===== config.mk =====
export PLATFORM = asap7
export DESIGN_NAME = adc_sample_streamer
export DESIGN_NICKNAME = d
export VERILOG_FILES = /design/src/rtl/adc_sample_streamer.sv
export SDC_FILE = /design/constraint.sdc
export NUM_CORES = 1
export LEC_CHECK = 0
export BUFFER_PORTS_ARGS = -buffer_cell BUFx4_ASAP7_75t_R
export CELL_PAD_IN_SITES_DETAIL_PLACEMENT = 1
export CELL_PAD_IN_SITES_GLOBAL_PLACEMENT = 1
export CORE_AREA = 2.5 2.5 14.1 14.3
export CORNER = BC
export DETAILED_ROUTE_END_ITERATION = 6
export DIE_AREA = 0 0 16.6 16.8
export GPL_TIMING_DRIVEN = 0
export HOLD_SLACK_MARGIN = 12.0
export PLACE_DENSITY_LB_ADDON = 0.1
export SETUP_SLACK_MARGIN = 5.0
export SYNTH_ARGS = -nofsm -noshare
export SYNTH_HDL_FRONTEND = slang
export SYNTH_SLANG_ARGS = --single-unit

===== constraint.sdc =====
# times in ps, capacitances in fF
create_clock -name avl_clk_i -period 219 [get_ports avl_clk_i]
set_input_delay 10.95 -clock avl_clk_i [delete_from_list [all_inputs] [get_ports avl_clk_i]]
set_output_delay 10.95 -clock avl_clk_i [all_outputs]
set_load 2 [all_outputs]

===== src/rtl/adc_sample_streamer.sv =====
// rtl/adc_sample_streamer.sv - SPI-style master for a 16-bit serial ADC, one published sample per SAMPLE_PERIOD
// ADC_STREAMER_TESTPAT_EN adds test_pattern_i, which substitutes a 16-bit ramp for the shifted data at publish.
module adc_sample_streamer #(
  parameter int CLK_DIV       = 2,
  parameter int SAMPLE_PERIOD = 100
) (
  input  logic        avl_clk_i,
  input  logic        avl_reset_i,
  input  logic        enable_i,
  input  logic        adc_miso_i,
`ifdef ADC_STREAMER_TESTPAT_EN
  input  logic        test_pattern_i,
`endif
  output logic        adc_cs_n_o,
  output logic        adc_sclk_o,
  output logic [15:0] sample_o,
  output logic        sample_valid_o,
  output logic        busy_o,
  output logic [31:0] sample_count_o
);

  localparam int DW = (CLK_DIV > 1) ? $clog2(CLK_DIV) : 1;
  localparam int PW = $clog2(SAMPLE_PERIOD);

  if (CLK_DIV < 1) begin : g_bad_clk_div
    $fatal(1, "adc_sample_streamer: CLK_DIV must be >= 1");
  end
  if (SAMPLE_PERIOD < 33 * CLK_DIV + 2) begin : g_bad_sample_period
    $fatal(1, "adc_sample_streamer: SAMPLE_PERIOD must be >= 33*CLK_DIV+2");
  end

  typedef enum logic [2:0] {
    IDLE,
    SETUP,
    SHIFT_HI,
    SHIFT_LO,
    PUBLISH
  } state_t;

  state_t        state_q, state_d;
  logic [DW-1:0] div_q, div_d;
  logic [3:0]    bit_q, bit_d;
  logic [15:0]   shift_q, shift_d;
  logic [PW-1:0] pcnt_q, pcnt_d;
  logic          cs_n_q, cs_n_d;
  logic          sclk_q, sclk_d;
  logic          valid_q, valid_d;
  logic          busy_q, busy_d;
  logic [15:0]   sample_q, sample_d;
  logic [31:0]   count_q, count_d;
  logic          phase_end;
`ifdef ADC_STREAMER_TESTPAT_EN
  logic [15:0]   ramp_q, ramp_d;
`endif

  assign phase_end = (div_q == DW'(CLK_DIV - 1));

  // Frame cadence is owned by pcnt alone, so the FSM never has to know the period.
  always_comb begin
    pcnt_d = '0;
    if (enable_i) begin
      pcnt_d = (pcnt_q == PW'(SAMPLE_PERIOD - 1)) ? '0 : pcnt_q + PW'(1);
    end
  end

  always_comb begin
    state_d  = state_q;
    div_d    = '0;
    bit_d    = bit_q;
    shift_d  = shift_q;
    cs_n_d   = cs_n_q;
    sclk_d   = sclk_q;
    valid_d  = 1'b0;
    sample_d = sample_q;
    count_d  = count_q;
`ifdef ADC_STREAMER_TESTPAT_EN
    ramp_d   = ramp_q;
`endif

    case (state_q)
      IDLE: begin
        if (enable_i && (pcnt_q == '0)) begin
          state_d = SETUP;
          cs_n_d  = 1'b0;
          bit_d   = '0;
        end
      end
      SETUP: begin
        div_d = phase_end ? '0 : div_q + DW'(1);
        if (phase_end) begin
          state_d = SHIFT_HI;
          sclk_d  = 1'b1;
        end
      end
      SHIFT_HI: begin
        div_d = phase_end ? '0 : div_q + DW'(1);
        if (phase_end) begin
          shift_d = {shift_q[14:0], adc_miso_i};
          sclk_d  = 1'b0;
          state_d = SHIFT_LO;
        end
      end
      SHIFT_LO: begin
        div_d = phase_end ? '0 : div_q + DW'(1);
        if (phase_end) begin
          if (bit_q == 4'd15) begin
            // Outputs are registered, so the publish strobe is set on the edge entering PUBLISH.
            state_d = PUBLISH;
            cs_n_d  = 1'b1;
            valid_d = 1'b1;
            count_d = count_q + 32'd1;
`ifdef ADC_STREAMER_TESTPAT_EN
            sample_d = test_pattern_i ? ramp_q : shift_q;
            ramp_d   = ramp_q + 16'd1;
`else
            sample_d = shift_q;
`endif
          end else begin
            bit_d   = bit_q + 4'd1;
            sclk_d  = 1'b1;
            state_d = SHIFT_HI;
          end
        end
      end
      PUBLISH: begin
        state_d = IDLE;
      end
      default: begin
        state_d = IDLE;
      end
    endcase

    busy_d = ~cs_n_d;
  end

  always_ff @(posedge avl_clk_i or posedge avl_reset_i) begin
    if (avl_reset_i) begin
      state_q  <= IDLE;
      div_q    <= '0;
      bit_q    <= '0;
      shift_q  <= '0;
      pcnt_q   <= '0;
      cs_n_q   <= 1'b1;
      sclk_q   <= 1'b0;
      valid_q  <= 1'b0;
      busy_q   <= 1'b0;
      sample_q <= '0;
      count_q  <= '0;
`ifdef ADC_STREAMER_TESTPAT_EN
      ramp_q   <= '0;
`endif
    end else begin
      state_q  <= state_d;
      div_q    <= div_d;
      bit_q    <= bit_d;
      shift_q  <= shift_d;
      pcnt_q   <= pcnt_d;
      cs_n_q   <= cs_n_d;
      sclk_q   <= sclk_d;
      valid_q  <= valid_d;
      busy_q   <= busy_d;
      sample_q <= sample_d;
      count_q  <= count_d;
`ifdef ADC_STREAMER_TESTPAT_EN
      ramp_q   <= ramp_d;
`endif
    end
  end

  assign adc_cs_n_o     = cs_n_q;
  assign adc_sclk_o     = sclk_q;
  assign sample_o       = sample_q;
  assign sample_valid_o = valid_q;
  assign busy_o         = busy_q;
  assign sample_count_o = count_q;

endmodule


===== asap7_excerpts/config.mk =====
# Some lines of asap7/config.mk
# A value set with ?= is a default, which the design's own settings replace.
export DONT_USE_CELLS          = *x1p*_ASAP7* *xp*_ASAP7*
export DONT_USE_CELLS          += SDF* ICG*
export MIN_ROUTING_LAYER       ?= M2
export MIN_CLK_ROUTING_LAYER   ?= M4
export MAX_ROUTING_LAYER       ?= M7

===== asap7_excerpts/tech.lef =====
# Some lines of asap7/lef/asap7_tech_1x_201209.lef
LAYER M1
  TYPE ROUTING ;
  DIRECTION VERTICAL ;
  PITCH 0.036 ;
  WIDTH 0.018 ;
END M1
LAYER M2
  TYPE ROUTING ;
  DIRECTION HORIZONTAL ;
  WIDTH 0.018 ;
  PITCH 0.045 0.036 ;
END M2
LAYER M3
  TYPE ROUTING ;
  DIRECTION VERTICAL ;
  PITCH 0.036 ;
  WIDTH 0.018 ;
END M3
LAYER M4
  TYPE ROUTING ;
  DIRECTION HORIZONTAL ;
  PITCH 0.048 ;
  WIDTH 0.024 ;
END M4
LAYER M5
  TYPE ROUTING ;
  DIRECTION VERTICAL ;
  PITCH 0.048 ;
  WIDTH 0.024 ;
END M5
LAYER M6
  TYPE ROUTING ;
  DIRECTION HORIZONTAL ;
  PITCH 0.064 ;
  WIDTH 0.032 ;
END M6
LAYER M7
  TYPE ROUTING ;
  DIRECTION VERTICAL ;
  PITCH 0.064 ;
  WIDTH 0.032 ;
  TYPE ROUTING ;
  DIRECTION VERTICAL ;
END M7
# Some lines of asap7/lef/asap7sc7p5t_28_R_1x_220121a.lef
SITE asap7sc7p5t
  CLASS CORE ;
  SIZE 0.054 BY 0.270 ;
END asap7sc7p5t

===== asap7_excerpts/setRC.tcl =====
# Some lines of asap7/setRC.tcl
# Resistance in kohm and capacitance in fF, per um of wire. Final timing uses extracted values instead.
set_layer_rc -layer M2 -resistance 4.62311E-02 -capacitance 1.84542E-01
set_layer_rc -layer M3 -resistance 3.63251E-02 -capacitance 1.53955E-01
set_layer_rc -layer M4 -resistance 2.03083E-02 -capacitance 1.89434E-01
set_layer_rc -layer M5 -resistance 1.93005E-02 -capacitance 1.71593E-01
set_layer_rc -layer M6 -resistance 1.18619E-02 -capacitance 1.76146E-01
set_layer_rc -layer M7 -resistance 1.25311E-02 -capacitance 1.47030E-01
set_wire_rc -signal -resistance 3.23151E-02 -capacitance 1.73323E-01
set_wire_rc -clock -resistance 5.13971E-02 -capacitance 1.44549E-01

===== asap7_excerpts/cells.lib =====
/* An excerpt, not the whole library; the values are those that the flow read. Cells: for some kinds
   of gate, the type with the most total area after synthesis of the first run. Some cells of the
   worst setup path after synthesis of the first run are included. Delay tables are given for some
   arcs of that path, cut to the rows and columns near its slews and loads. Further tables are
   examples, with their first few index points only. All files have the units and conditions of the
   first. Other cells, attributes and tables are omitted. */
/* asap7/lib/NLDM/asap7sc7p5t_AO_RVT_FF_nldm_211120.lib.gz */
library (asap7sc7p5t_AO_RVT_FF_nldm_211120) {
  delay_model : table_lookup;
  capacitive_load_unit (1,ff);
  leakage_power_unit : "1pW";
  time_unit : "1ps";
  voltage_unit : "1V";
  nom_temperature : 0;
  nom_voltage : 0.77;
  operating_conditions (PVT_0P77V_0C) {
    process : 1;
    temperature : 0;
    voltage : 0.77;
  }
  lu_table_template (delay_template_7x7_x1) {
    variable_1 : input_net_transition;
    variable_2 : total_output_net_capacitance;
  }
  cell (AOI21x1_ASAP7_75t_R) {
    area : 0.11664;
    pin (Y) {
      direction : output;
      function : "(!A1 * !B) + (!A2 * !B)";
      timing () {
        related_pin : "A2";
        timing_sense : negative_unate;
        timing_type : combinational;
        cell_rise (delay_template_7x7_x1) {
          index_1 ("10, 20, 40");
          index_2 ("0.36, 0.72, 1.44");
          values ( \
            "7.76555, 8.77546, 10.6628", \
            "9.39493, 10.5845, 12.7651", \
            "11.7534, 13.1869, 15.8286" \
          );
        }
      }
    }
    pin (A1) {
      direction : input;
      capacitance : 1.23979;
    }
    pin (A2) {
      direction : input;
      capacitance : 1.08977;
    }
    pin (B) {
      direction : input;
      capacitance : 1.24162;
    }
  }
}
/* asap7/lib/NLDM/asap7sc7p5t_INVBUF_RVT_FF_nldm_220122.lib.gz */
library (asap7sc7p5t_INVBUF_RVT_FF_nldm_211120) {
  lu_table_template (delay_template_7x7_x1) {
    variable_1 : input_net_transition;
    variable_2 : total_output_net_capacitance;
  }
  cell (BUFx6f_ASAP7_75t_R) {
    area : 0.1458;
    pin (Y) {
      direction : output;
      function : "A";
      timing () {
        related_pin : "A";
        timing_sense : positive_unate;
        timing_type : combinational;
        cell_fall (delay_template_7x7_x1) {
          index_1 ("5, 10, 20");
          index_2 ("5.76, 11.52, 23.04");
          values ( \
            "13.293, 16.0337, 20.8956", \
            "14.9841, 17.745, 22.5971", \
            "18.0847, 20.795, 25.6444" \
          );
        }
      }
    }
    pin (A) {
      direction : input;
      capacitance : 1.33316;
    }
  }
  cell (INVx1_ASAP7_75t_R) {
    area : 0.04374;
    leakage_power () {
      value : 32.6162;
    }
    pin (Y) {
      direction : output;
      function : "!A";
    }
    pin (A) {
      direction : input;
      capacitance : 0.683716;
    }
  }
}
/* asap7/lib/NLDM/asap7sc7p5t_OA_RVT_FF_nldm_211120.lib.gz */
library (asap7sc7p5t_OA_RVT_FF_nldm_211120) {
  cell (OA21x2_ASAP7_75t_R) {
    area : 0.10206;
    leakage_power () {
      value : 118.393;
    }
    pin (Y) {
      direction : output;
      function : "(A1 * B) + (A2 * B)";
    }
    pin (A1) {
      direction : input;
      capacitance : 0.618357;
    }
    pin (A2) {
      direction : input;
      capacitance : 0.64849;
    }
    pin (B) {
      direction : input;
      capacitance : 0.636321;
    }
  }
}
/* asap7/lib/NLDM/asap7sc7p5t_SIMPLE_RVT_FF_nldm_211120.lib.gz */
library (asap7sc7p5t_SIMPLE_RVT_FF_nldm_250407) {
  lu_table_template (delay_template_7x7) {
    variable_1 : input_net_transition;
    variable_2 : total_output_net_capacitance;
  }
  power_lut_template (power_template_7x7) {
    variable_1 : input_transition_time;
    variable_2 : total_output_net_capacitance;
  }
  cell (OR4x1_ASAP7_75t_R) {
    area : 0.10206;
    cell_leakage_power : 68.2901;
    leakage_power () {
      value : 68.2901;
    }
    pin (Y) {
      direction : output;
      function : "(A) + (B) + (C) + (D)";
      timing () {
        related_pin : "C";
        timing_sense : positive_unate;
        timing_type : combinational;
        cell_fall (delay_template_7x7) {
          index_1 ("10, 20, 40, 80");
          index_2 ("0.72, 1.44");
          values ( \
            "25.9044, 28.7735", \
            "27.6714, 30.5369", \
            "30.6466, 33.6204", \
            "35.292, 38.3431" \
          );
        }
      }
      timing () {
        related_pin : "D";
        timing_sense : positive_unate;
        timing_type : combinational;
        cell_fall (delay_template_7x7) {
          index_1 ("10, 20");
          index_2 ("1.44, 2.88, 5.76");
          values ( \
            "29.148, 33.85, 41.7729", \
            "30.6621, 35.3639, 43.2724" \
          );
        }
      }
    }
    pin (A) {
      direction : input;
      capacitance : 0.65693;
    }
    pin (B) {
      direction : input;
      capacitance : 0.613645;
    }
    pin (C) {
      direction : input;
      capacitance : 0.612334;
    }
    pin (D) {
      direction : input;
      capacitance : 0.630443;
    }
  }
  cell (OR5x1_ASAP7_75t_R) {
    area : 0.11664;
    pin (Y) {
      direction : output;
      function : "(A) + (B) + (C) + (D) + (E)";
      timing () {
        related_pin : "C";
        timing_sense : positive_unate;
        timing_type : combinational;
        cell_fall (delay_template_7x7) {
          index_1 ("10, 20");
          index_2 ("1.44, 2.88, 5.76");
          values ( \
            "33.8577, 39.0094, 47.5047", \
            "35.6496, 40.7989, 49.2955" \
          );
        }
      }
      timing () {
        related_pin : "D";
        timing_sense : positive_unate;
        timing_type : combinational;
        cell_fall (delay_template_7x7) {
          index_1 ("10, 20, 40, 80");
          index_2 ("0.72, 1.44, 2.88");
          values ( \
            "31.9488, 35.1254, 40.2692", \
            "33.6021, 36.7786, 41.9195", \
            "36.3921, 39.5975, 44.7668", \
            "40.2084, 43.5131, 48.8743" \
          );
        }
      }
    }
    pin (A) {
      direction : input;
      capacitance : 0.56734;
    }
    pin (B) {
      direction : input;
      capacitance : 0.522478;
    }
    pin (C) {
      direction : input;
      capacitance : 0.520474;
    }
    pin (D) {
      direction : input;
      capacitance : 0.52088;
    }
    pin (E) {
      direction : input;
      capacitance : 0.561649;
    }
  }
  cell (XNOR2x2_ASAP7_75t_R) {
    area : 0.16038;
    cell_leakage_power : 154.365;
    leakage_power () {
      value : 154.365;
    }
    pin (Y) {
      direction : output;
      function : "(A * B) + (!A * !B)";
      internal_power () {
        related_pin : "B";
        rise_power (power_template_7x7) {
          index_1 ("5, 10");
          index_2 ("1.44, 2.88");
          values ( \
            "1.28126, 1.30148", \
            "1.26902, 1.28803" \
          );
        }
      }
    }
    pin (A) {
      direction : input;
      capacitance : 1.08224;
    }
    pin (B) {
      direction : input;
      capacitance : 1.01434;
    }
  }
}
/* asap7/lib/NLDM/asap7sc7p5t_SEQ_RVT_FF_nldm_220123.lib */
library (asap7sc7p5t_SEQ_RVT_FF_nldm_220123) {
  lu_table_template (delay_template_7x7) {
    variable_1 : input_net_transition;
    variable_2 : total_output_net_capacitance;
  }
  power_lut_template (passive_power_template_7x1) {
    variable_1 : input_transition_time;
  }
  cell (DFFASRHQNx1_ASAP7_75t_R) {
    area : 0.37908;
    leakage_power () {
      value : 190.671;
    }
    pin (QN) {
      direction : output;
      function : "IQN";
      timing () {
        related_pin : "CLK";
        timing_sense : non_unate;
        timing_type : rising_edge;
        cell_fall (delay_template_7x7) {
          index_1 ("5, 10, 20");
          index_2 ("2.88, 5.76");
          values ( \
            "46.7566, 56.3899", \
            "48.2945, 57.9249", \
            "51.0991, 60.73" \
          );
        }
      }
    }
    pin (CLK) {
      direction : input;
      capacitance : 0.503152;
      internal_power () {
        when : "(!D * !RESETN * !SETN * !QN)";
        rise_power (passive_power_template_7x1) {
          index_1 ("5, 10");
          values ( \
            "0.3345, 0.32966" \
          );
        }
      }
    }
    pin (D) {
      direction : input;
      capacitance : 0.623429;
    }
    pin (RESETN) {
      direction : input;
      capacitance : 0.802909;
    }
    pin (SETN) {
      direction : input;
      capacitance : 1.16446;
    }
    ff (IQN,IQNN) {
      clear : "!SETN";
      clocked_on : "CLK";
      next_state : "!D";
      preset : "!RESETN";
    }
  }
}

==> After elaboration in Yosys (flattened, before gate mapping) <==
Cells that the tools add are included.
{ "op_classes": {"add_sub_neg": 4, "n_eq_ne": 10, "n_mux": 26, "bitwise_logic": 1, "reduce_logical": 11} }
{ "op_table": {"columns": ["cell", "n"], "rows": [
  ["$add A32 B1 Y32 const B", 1],
  ["$mux W3", 5],
  ["$mux W7", 2],
  ["$mux W1", 12],
  ["$mux W4", 3],
  ["$pmux W3 S4", 1],
  ["$ne A2 B2 Y1 const B", 5],
  ["$pmux W4 S2", 1],
  ["$reduce_and A4 Y1", 2],
  ["$add A7 B1 Y7 const B", 1],
  ["$eq A7 B7 Y1 const B", 1],
  ["$logic_not A7 Y1", 1],
  ["$eq A3 B2 Y1 const B", 2],
  ["$reduce_and A5 Y1", 1],
  ["$add A4 B1 Y4 const B", 1],
  ["$eq A4 B4 Y1 const B", 1],
  ["$eq A3 B1 Y1 const B", 1],
  ["$logic_not A3 Y1", 1],
  ["$pmux W1 S3", 1],
  ["$reduce_and A3 Y1", 1],
  ["$reduce_bool A3 Y1", 1],
  ["$reduce_or A3 Y1", 1],
  ["$pmux W1 S2", 1],
  ["$reduce_and A2 Y1", 1],
  ["other kinds (4)", 4]
]} }
{ "totals": {"regBits": 83, "input_bits": 4} }

==> Logic depth before layout (Yosys ltp) <==
Gate-level depths: netlist of the first run.
{ "depth": {"word_depth": 5, "ltp_mapped": 7} }

==> Worst setup path before layout of the first run <==
Ideal clock, no wire load.
{ "synth_timing": {"path_kind": "register to register", "start": "register bit_q[1]", "end": "register count_q[21], in the netlist sample_count_o[21]", "setup_time_ps": 15.2, "arrival_ps": 216.1, "required_ps": 203.8, "slack_ps": -12.3, "stages_incl_launch_ff": 7, "path_buffers": 1, "period_less_slack_ps": 231.3, "path_cell_list": "DFFASRHQNx1 OR5x1 OR4x1 BUFx6f OR5x1 OR4x1 AOI21x1"} }
{ "synth_via": {"elab_chain_len": 2} }
{ "synth_rtl": {"columns": ["element", "line_no", "text"], "rows": [
  ["from (decl)", "42", "logic [3:0] bit_q, bit_d;"],
  ["from (signal assigned)", "155", "bit_q <= bit_d;"],
  ["$eq A4 B4 Y1", "106", "if (bit_q == 4'd15) begin"],
  ["$reduce_and A3 Y1 (no source line)", null, null],
  ["to (signal assigned)", "163", "count_q <= count_d;"],
  ["to (decl)", "50", "logic [31:0] count_q, count_d;"]
]} }
Every way passes these cells.
A chain may end at the register's enable or synchronous reset.

==> Worst setup path after layout of the first run <==
{ "layout_timing": {"start": "register div_q", "end": "register count_q[21], in the netlist sample_count_o[21]"} }
{ "layout_via": {"elab_chain_len": 1} }
{ "layout_rtl": {"columns": ["element", "line_no", "text"], "rows": [
  ["from (decl)", "41", "logic [DW-1:0] div_q, div_d;"],
  ["from (signal assigned)", "154", "div_q <= div_d;"],
  ["$reduce_and A3 Y1 (no source line)", null, null]
]} }
Every way passes these cells.

==> Use of the excerpt's cells after synthesis of the first run <==
{ "synth_cells_by_type": {"columns": ["lib_cell", "n", "area_um2"], "rows": [
  ["DFFASRHQNx1", 83, 31.464],
  ["XNOR2x2", 26, 4.170],
  ["INVx1", 65, 2.843],
  ["OA21x2", 22, 2.245],
  ["OR4x1", 21, 2.143],
  ["AOI21x1", 17, 1.983],
  ["OR5x1", 8, 0.933],
  ["BUFx6f", 1, 0.146],
  ["other types (17)", 117, 10.745],
  ["all cells", 360, 56.672]
]} }

==> Slew, load and delay along the worst setup path after synthesis of the first run <==
Ideal clock, no wire load.
{ "synth_launch": {"path_kind": "register to register", "launch_clock_arrival_ps": 0.0} }
{ "synth_arcs": {"columns": ["lib_cell", "arc", "edges", "input_slew_ps", "load_fF", "arc_delay_ps"], "rows": [
  ["DFFASRHQNx1", "CLK -> QN", "rise -> fall", 0.0, 4.55, 50.8],
  ["OR5x1", "D -> Y", "fall -> fall", 34.7, 0.63, 35.3],
  ["OR4x1", "D -> Y", "fall -> fall", 11.1, 1.90, 30.8],
  ["BUFx6f", "A -> Y", "fall -> fall", 16.1, 7.97, 17.9],
  ["OR5x1", "C -> Y", "fall -> fall", 10.4, 3.92, 42.2],
  ["OR4x1", "C -> Y", "fall -> fall", 27.7, 1.09, 30.3],
  ["AOI21x1", "A2 -> Y", "fall -> rise", 12.1, 0.62, 8.9]
]} }
{ "synth_path_end": {"arrival_ps": 216.1, "required_ps": 203.8, "slack_ps": -12.3} }

==> results of run 1 <==
## per-stage QoR
step	cells	hold WS, ps
global placement	581	30.4
finish	643	15.9
detailed placement	581	30.7
global route	643	14.4
floorplan	442	9.74
CTS	628	14.2
## what timing repair did
action | in CTS | in global routing
cloned | 0 | 0
endpoints found under the setup margin | 39 | 35
endpoints found under the hold margin | 8 | 29
hold buffers | 7 | 6
gates resized for setup | 8 | 1
pin swaps | 16 | 12
setup buffers | 24 | 7
## state kept, by name (all words and copies together) (netlist names), 3 cells and up
| register | count |
|---|---|
| sample_count_o | 32 |
| shift_q | 16 |
| sample_o | 16 |
| bit_q | 4 |
| state_q | 3 |
| pcnt_q | 7 |
## report_power, final
| part | leakage, uW | switching (uW) | internal [uW] | total [uW] |
|---|---|---|---|---|
| combinational | 0.0318 | 195 | 174 | 369 |
| clock | 0.00117 | 221 | 121 | 342 |
| sequential | 0.00881 | 66.0 | 491 | 557 |
| total | 0.0417 | 482 | 787 | 1270 |
## synth_stat cells (6+ instances only)
| library cell | number | area, um2 |
|---|---|---|
| OR5x1 | 8 | 0.933 |
| NAND2x1 | 24 | 2.10 |
| NOR2x1 | 6 | 0.525 |
| OR2x2 | 7 | 0.612 |
| OR4x1 | 21 | 2.14 |
| INVx1 | 65 | 2.84 |
| XNOR2x2 | 26 | 4.17 |
| AOI21x1 | 17 | 1.98 |
| OA21x2 | 22 | 2.25 |
| DFFASRHQNx1 | 83 | 31.5 |
| OR3x1 | 20 | 1.75 |
| AND2x2 | 22 | 1.92 |
| BUFx2 | 8 | 0.583 |
| AND3x1 | 8 | 0.700 |
## final timing paths
path	slack (ps)	endpoint	cells after the start	start
worst max-delay path	-2	sample_count_o[21]	6	div_q
worst min-delay path	16	shift_q[0]	5	adc_miso_i
worst max register to register	-2	sample_count_o[21]	6	div_q
worst min register to register	41	adc_cs_n_o	1	adc_cs_n_o
max in group asynchronous	118	sample_count_o[16]	9	avl_reset_i
min in group asynchronous	25	adc_cs_n_o	7	avl_reset_i
## area by class of cell
cell class / instances / share of cell area, %
multi-input combinational: 201 / 29.0
buffer: 10 / 1.23
timing repair buffer: 101 / 13.4
clock buffer: 9 / 1.23
inverter: 65 / 3.84
sequential: 83 / 42.3
tap: 84 / 3.29
tie: 83 / 4.88
clock inverter: 7 / 0.862
## worst max-delay path, delay by kind of cell, from the launching register on
kind | cells | cell delay, ps
compound gates | 1 | 9
buf+inv | 1 | 18
flops | 1 | 46
simple gates | 4 | 133
## cell families after synthesis
| group | after synthesis |
|---|---|
| buf+inv | 75 |
| xor+xnor | 30 |
| simple gates | 119 |
| flops | 83 |
| other cells | 1 |
| compound gates | 52 |
## metal layers
metal,track usage (%),vias up
M3,10.4,152
M1,-,1468
M4,1.53,43
M5,1.63,0
M7,0,-
M2,11.4,2227
M6,0,0
==> run summary, run 1 <==
status: finished, violations left
violated checks: setup timing
post-synthesis adder-cell area fraction: 0%
M3 wire len: 594 um
fraction of the mapped netlist area in simple logic gates: 19.4%
worst path cell trace: OR5x1 > OR4x1 > BUFx6f > OR5x1 > OR4x1 > AOI21x1
Setup CP Type: reg2reg
utilization after layout: 56.8%
Vias: 3890
Clock Latency Late Sink: 50 ps
IO buf count: 55
placed cell areas: 68.3 um2
Final ANT Viol Nets: 0
slew margin rel.: 82.2%
M2 Routed Length: 468 um
Wirelength per Cell: 1.82 um
final worst path period share: 101%
Tmin final: 221 ps
# diodes: 0
critical path fanouts, max: 7
multi-input combinational cell area: 21.6 um2
post-synthesis cell count: 360
Design Power: 1270 uW
sequential fraction of the synthesis area: 55.5%
top layer in use: M5
Final GP Congestion: 0.524
Synth Flop Type: DFFASRHQNx1
Compound-Gate Fraction of Synth Area: 9.98%
Crit. End Element: flip-flop
final WL: 1.17 mm
post-route setup TNS: -5.90 ps
Tightest Pin Transition: 57.1 ps
site row count: 42
post-synthesis xor/xnor area fraction: 8.54%
post-route design area: 74.4 um2
FF/Latch Area: 31.5 um2
share of cells above drive strength 1: 37.9%
most frequent cells in the layout: 83 x DFFASRHQNx1, 83 x TIEHIx1, 64 x INVx1, 64 x BUFx4, 33 x BUFx3
fillers: 949
FFs w/ async S/R, synth: 100%
die area: 279 um2
clock sink count: 83
Leakage Power: 0.0417 uW
synthesized area: 56.7 um2
vias in the first global route: 3691
global route total overflow: 0
largest family of logic cells by synthesized area: simple AND/OR/NAND/NOR gates
first-pass GRT wire length: 1.85 mm
DRC Markers: 0
number of distinct library cells after synthesis: 25
Final Skew: 3.98 ps
DR WL M4: 74 um
Max clock buf depth: 2
max frequency: 4520 MHz
htree depth: 3
P&R area growth vs syn: 31.4%
Syn Area/Cell: 0.157 um2
Peak VDD IR: 5350 uV
critical path arrival: 256 ps
CTS Buf Count: 9
fin nets: 558
Critical Path RT: 254 ps
P per Cell Area: 17000 mW/mm2
CP Launch Type: flip-flop
Ys Warns: 1
DRT Pass-1 Iters: 4
Min-Delay Path Class: in2reg
io pins: 56
Crit-path slowest cell: DFFASRHQNx1
core area: 131 um2
setup ws final: -2.38 ps
# setup viols final: 4
clk root buf: BUFx4
pre-CTS WS: -20.5 ps
Initial DRC Count: 159
Yosys reg bits: 83
slowest stage delay, CP: 46 ps
RSZ-0062 raised after global routing: yes
Die X: 16.6 um
via density per instance: 6.05
max cap viols: 0
Initial Utilization: 43.2%
Clk pin slew, worst setup/hold paths: 21 ps
final hold violation count: 0
CTS tree: built
GRT Overall Usage: 5.12%
largest net degree at the start of global routing: 84
Die Y: 16.8 um
dpl hpwl: 832 um
max-slew violation count: 0
(Power assumes the default switching activity.)
==> run 2: changes to the inputs <==
--- a/config.mk
+++ b/config.mk
@@ -8,10 +8,11 @@
 export BUFFER_PORTS_ARGS = -buffer_cell BUFx4_ASAP7_75t_R
 export CELL_PAD_IN_SITES_DETAIL_PLACEMENT = 1
 export CELL_PAD_IN_SITES_GLOBAL_PLACEMENT = 1
-export CORE_AREA = 2.5 2.5 14.1 14.3
+export CORE_AREA = 2.5 2.5 14 14.2
 export CORNER = BC
+export CTS_BUF_LIST = BUFx8_ASAP7_75t_R
 export DETAILED_ROUTE_END_ITERATION = 6
-export DIE_AREA = 0 0 16.6 16.8
+export DIE_AREA = 0 0 16.5 16.7
 export GPL_TIMING_DRIVEN = 0
 export HOLD_SLACK_MARGIN = 12.0
 export PLACE_DENSITY_LB_ADDON = 0.1
==> run 2 against run 1 <==
The run still ends with setup timing unresolved. Clock skew decreased by 0.70 ps. Global-route usage increased by 0.29 points. Cell area decreased by 0.84%. Via count decreased by 2.5%. Power increased by 8.1%. Wire length increased by 1.7%. Worst hold slack got worse by 2.3 ps. Setup slack got worse by 5.0 ps. Clock power increased by 36%. Utilization increased by 0.053 points. Largest cell class unchanged.
==> run summary, run 2 (same netlist as run 1, synthesis figures left out) <==
Die X: 16.5 um (-0.60%)
Design Power: 1370 uW (+8.1%)
clk root buf: BUFx8
Die Y: 16.7 um (-0.60%)
Tightest Pin Transition: 296 ps (+239 ps)
slew margin rel.: 7.49% (-75 points)
Crit. End Element: flip-flop
P per Cell Area: 18600 mW/mm2 (+9.0%)
max cap viols: 0 (unchanged)
P&R area growth vs syn: 30.3%
Setup CP Type: reg2reg
Final Skew: 3.29 ps (-0.695 ps)
die area: 276 um2 (-1.2%)
Initial Utilization: 43.7% (+0.41 points)
Initial DRC Count: 83 (-48%)
Tmin final: 226 ps (+4.98 ps)
share of cells above drive strength 1: 36.0% (-1.9 points)
setup ws final: -7.36 ps (-4.98 ps)
Leakage Power: 0.0413 uW (-0.98%)
Clock Latency Late Sink: 42 ps (-8 ps)
final WL: 1.19 mm (+1.7%)
clock sink count: 83 (unchanged)
critical path fanouts, max: 8 (+1)
# setup viols final: 12 (+8)
core area: 130 um2 (-0.93%)
worst r2r src: div_q
Vias: 3794 (-2.5%)
largest net degree at the start of global routing: 84 (unchanged)
crit path from: div_q
max-slew violation count: 0 (unchanged)
GRT Overall Usage: 5.41% (+0.29 points)
critical path arrival: 253 ps (-3 ps)
Final ANT Viol Nets: 0 (unchanged)
htree depth: 3 (unchanged)
DRT Pass-1 Iters: 2 (-2)
max frequency: 4420 MHz (-2.2%)
CTS Buf Count: 9 (unchanged)
status: finished, violations left
max FFs per register: 32 (unchanged)
Wirelength per Cell: 1.90 um (+4.1%)
Critical Path RT: 246 ps (-8 ps)
Clk pin slew, worst setup/hold paths: 14 ps (-6 ps)
# diodes: 0 (unchanged)
violated checks: setup timing
site row count: 42 (unchanged)
vias in the first global route: 3669 (-0.60%)
DRC Markers: 0 (unchanged)
CTS tree: built
io pins: 56 (unchanged)
Min-Delay Path Class: in2reg
dpl hpwl: 861 um (+3.4%)
first-pass GRT wire length: 1.91 mm (+3.1%)
Hold WS: 13.6 ps (-2.30 ps)
RSZ-0062 raised after global routing: yes
final hold violation count: 0 (unchanged)
global route total overflow: 0 (unchanged)
Worst Hold Launch: enable_i
IO buf count: 55 (unchanged)
Final GP Congestion: 0.550 (+5.0%)
fin nets: 543 (-2.7%)
via density per instance: 6.04 (-0.14%)
CP Launch Type: flip-flop
most frequent cells in the layout: 83 x DFFASRHQNx1, 83 x TIEHIx1, 64 x INVx1
final worst path period share: 103% (+2.3 points)
Max clock buf depth: 2 (unchanged)
Peak VDD IR: 5400 uV (+0.89%)
==> run 2: what timing repair did <==
item / in CTS / in global routing
hold endpoints to repair: 8 / 0
gates resized for setup: 6 / 11
setup buffers: 25 / 3
endpoints found under the setup margin: 39 / 38
pin swaps: 16 / 11
hold buffers: 4 / 0
==> run 2: final cells by class <==
cell class,count,area (um2)
Tie cell,83,3.63
Inverter,65,2.90
Tap cell,84,2.45
Clock inverter,3,0.146
Fill cell,908,56.0
Buffer,10,1.09
Clock buffer,13,2.27
Multi-Input combinational cell,201,21.5
Sequential cell,83,31.5
Timing Repair Buffer,86,8.33
==> run 2: per-layer routing <==
metal  GRT usage [%]  part of all wire, %  wire length, um
M4              1.95                  8.0               95
M3              11.0                   50              601
M5              1.58                  2.4               29
M7                 0                    0                0
M2              11.8                   39              466
M6                 0                    0                0
==> run 2: metrics by stage <==
stage / setup TNS (ps) / util, % / worst slack, ps / std cells / area (um2)
2_1_floorplan: -23.0 / - / -3.97 / 442 / 60.3
3_3_place_gp: -393 / 52.6 / -18.4 / 581 / 68.3
3_5_place_dp: -462 / 52.6 / -21.2 / 581 / 68.3
4_1_cts: -38.3 / 56.5 / -5.68 / 626 / 73.4
5_1_grt: -102 / 56.9 / -11.2 / 628 / 73.8
6_report: -36.1 / 56.9 / -7.36 / 628 / 73.8
==> run 2: worst max-delay path, cell delays in order (launching register included) <==
cell and delay [ps]:
DFFASRHQNx1 45, OR5x1 34, OR4x1 31, OR5x1 34
BUFx6f 17, OR4x1 28, XNOR2x2 21
==> run 2: power by group <==
group	internal, uW	leakage (uW)	total [uW]	switching (uW)
Clock	270	0.00204	466	196
Combinational	154	0.0305	342	188
Sequential	496	0.00881	563	67.2
Total	920	0.0413	1370	451
==> run 2: worst paths after layout <==
check | end | slack, ps | depth (start not counted)
min in group asynchronous | sample_o[12] | 23 | 2
max | sample_count_o[27] | -7 | 6
min | pcnt_q[3] | 14 | 4
max reg2reg | sample_count_o[27] | -7 | 6
max in group asynchronous | adc_cs_n_o | 84 | 2
min reg2reg | adc_cs_n_o | 40 | 1
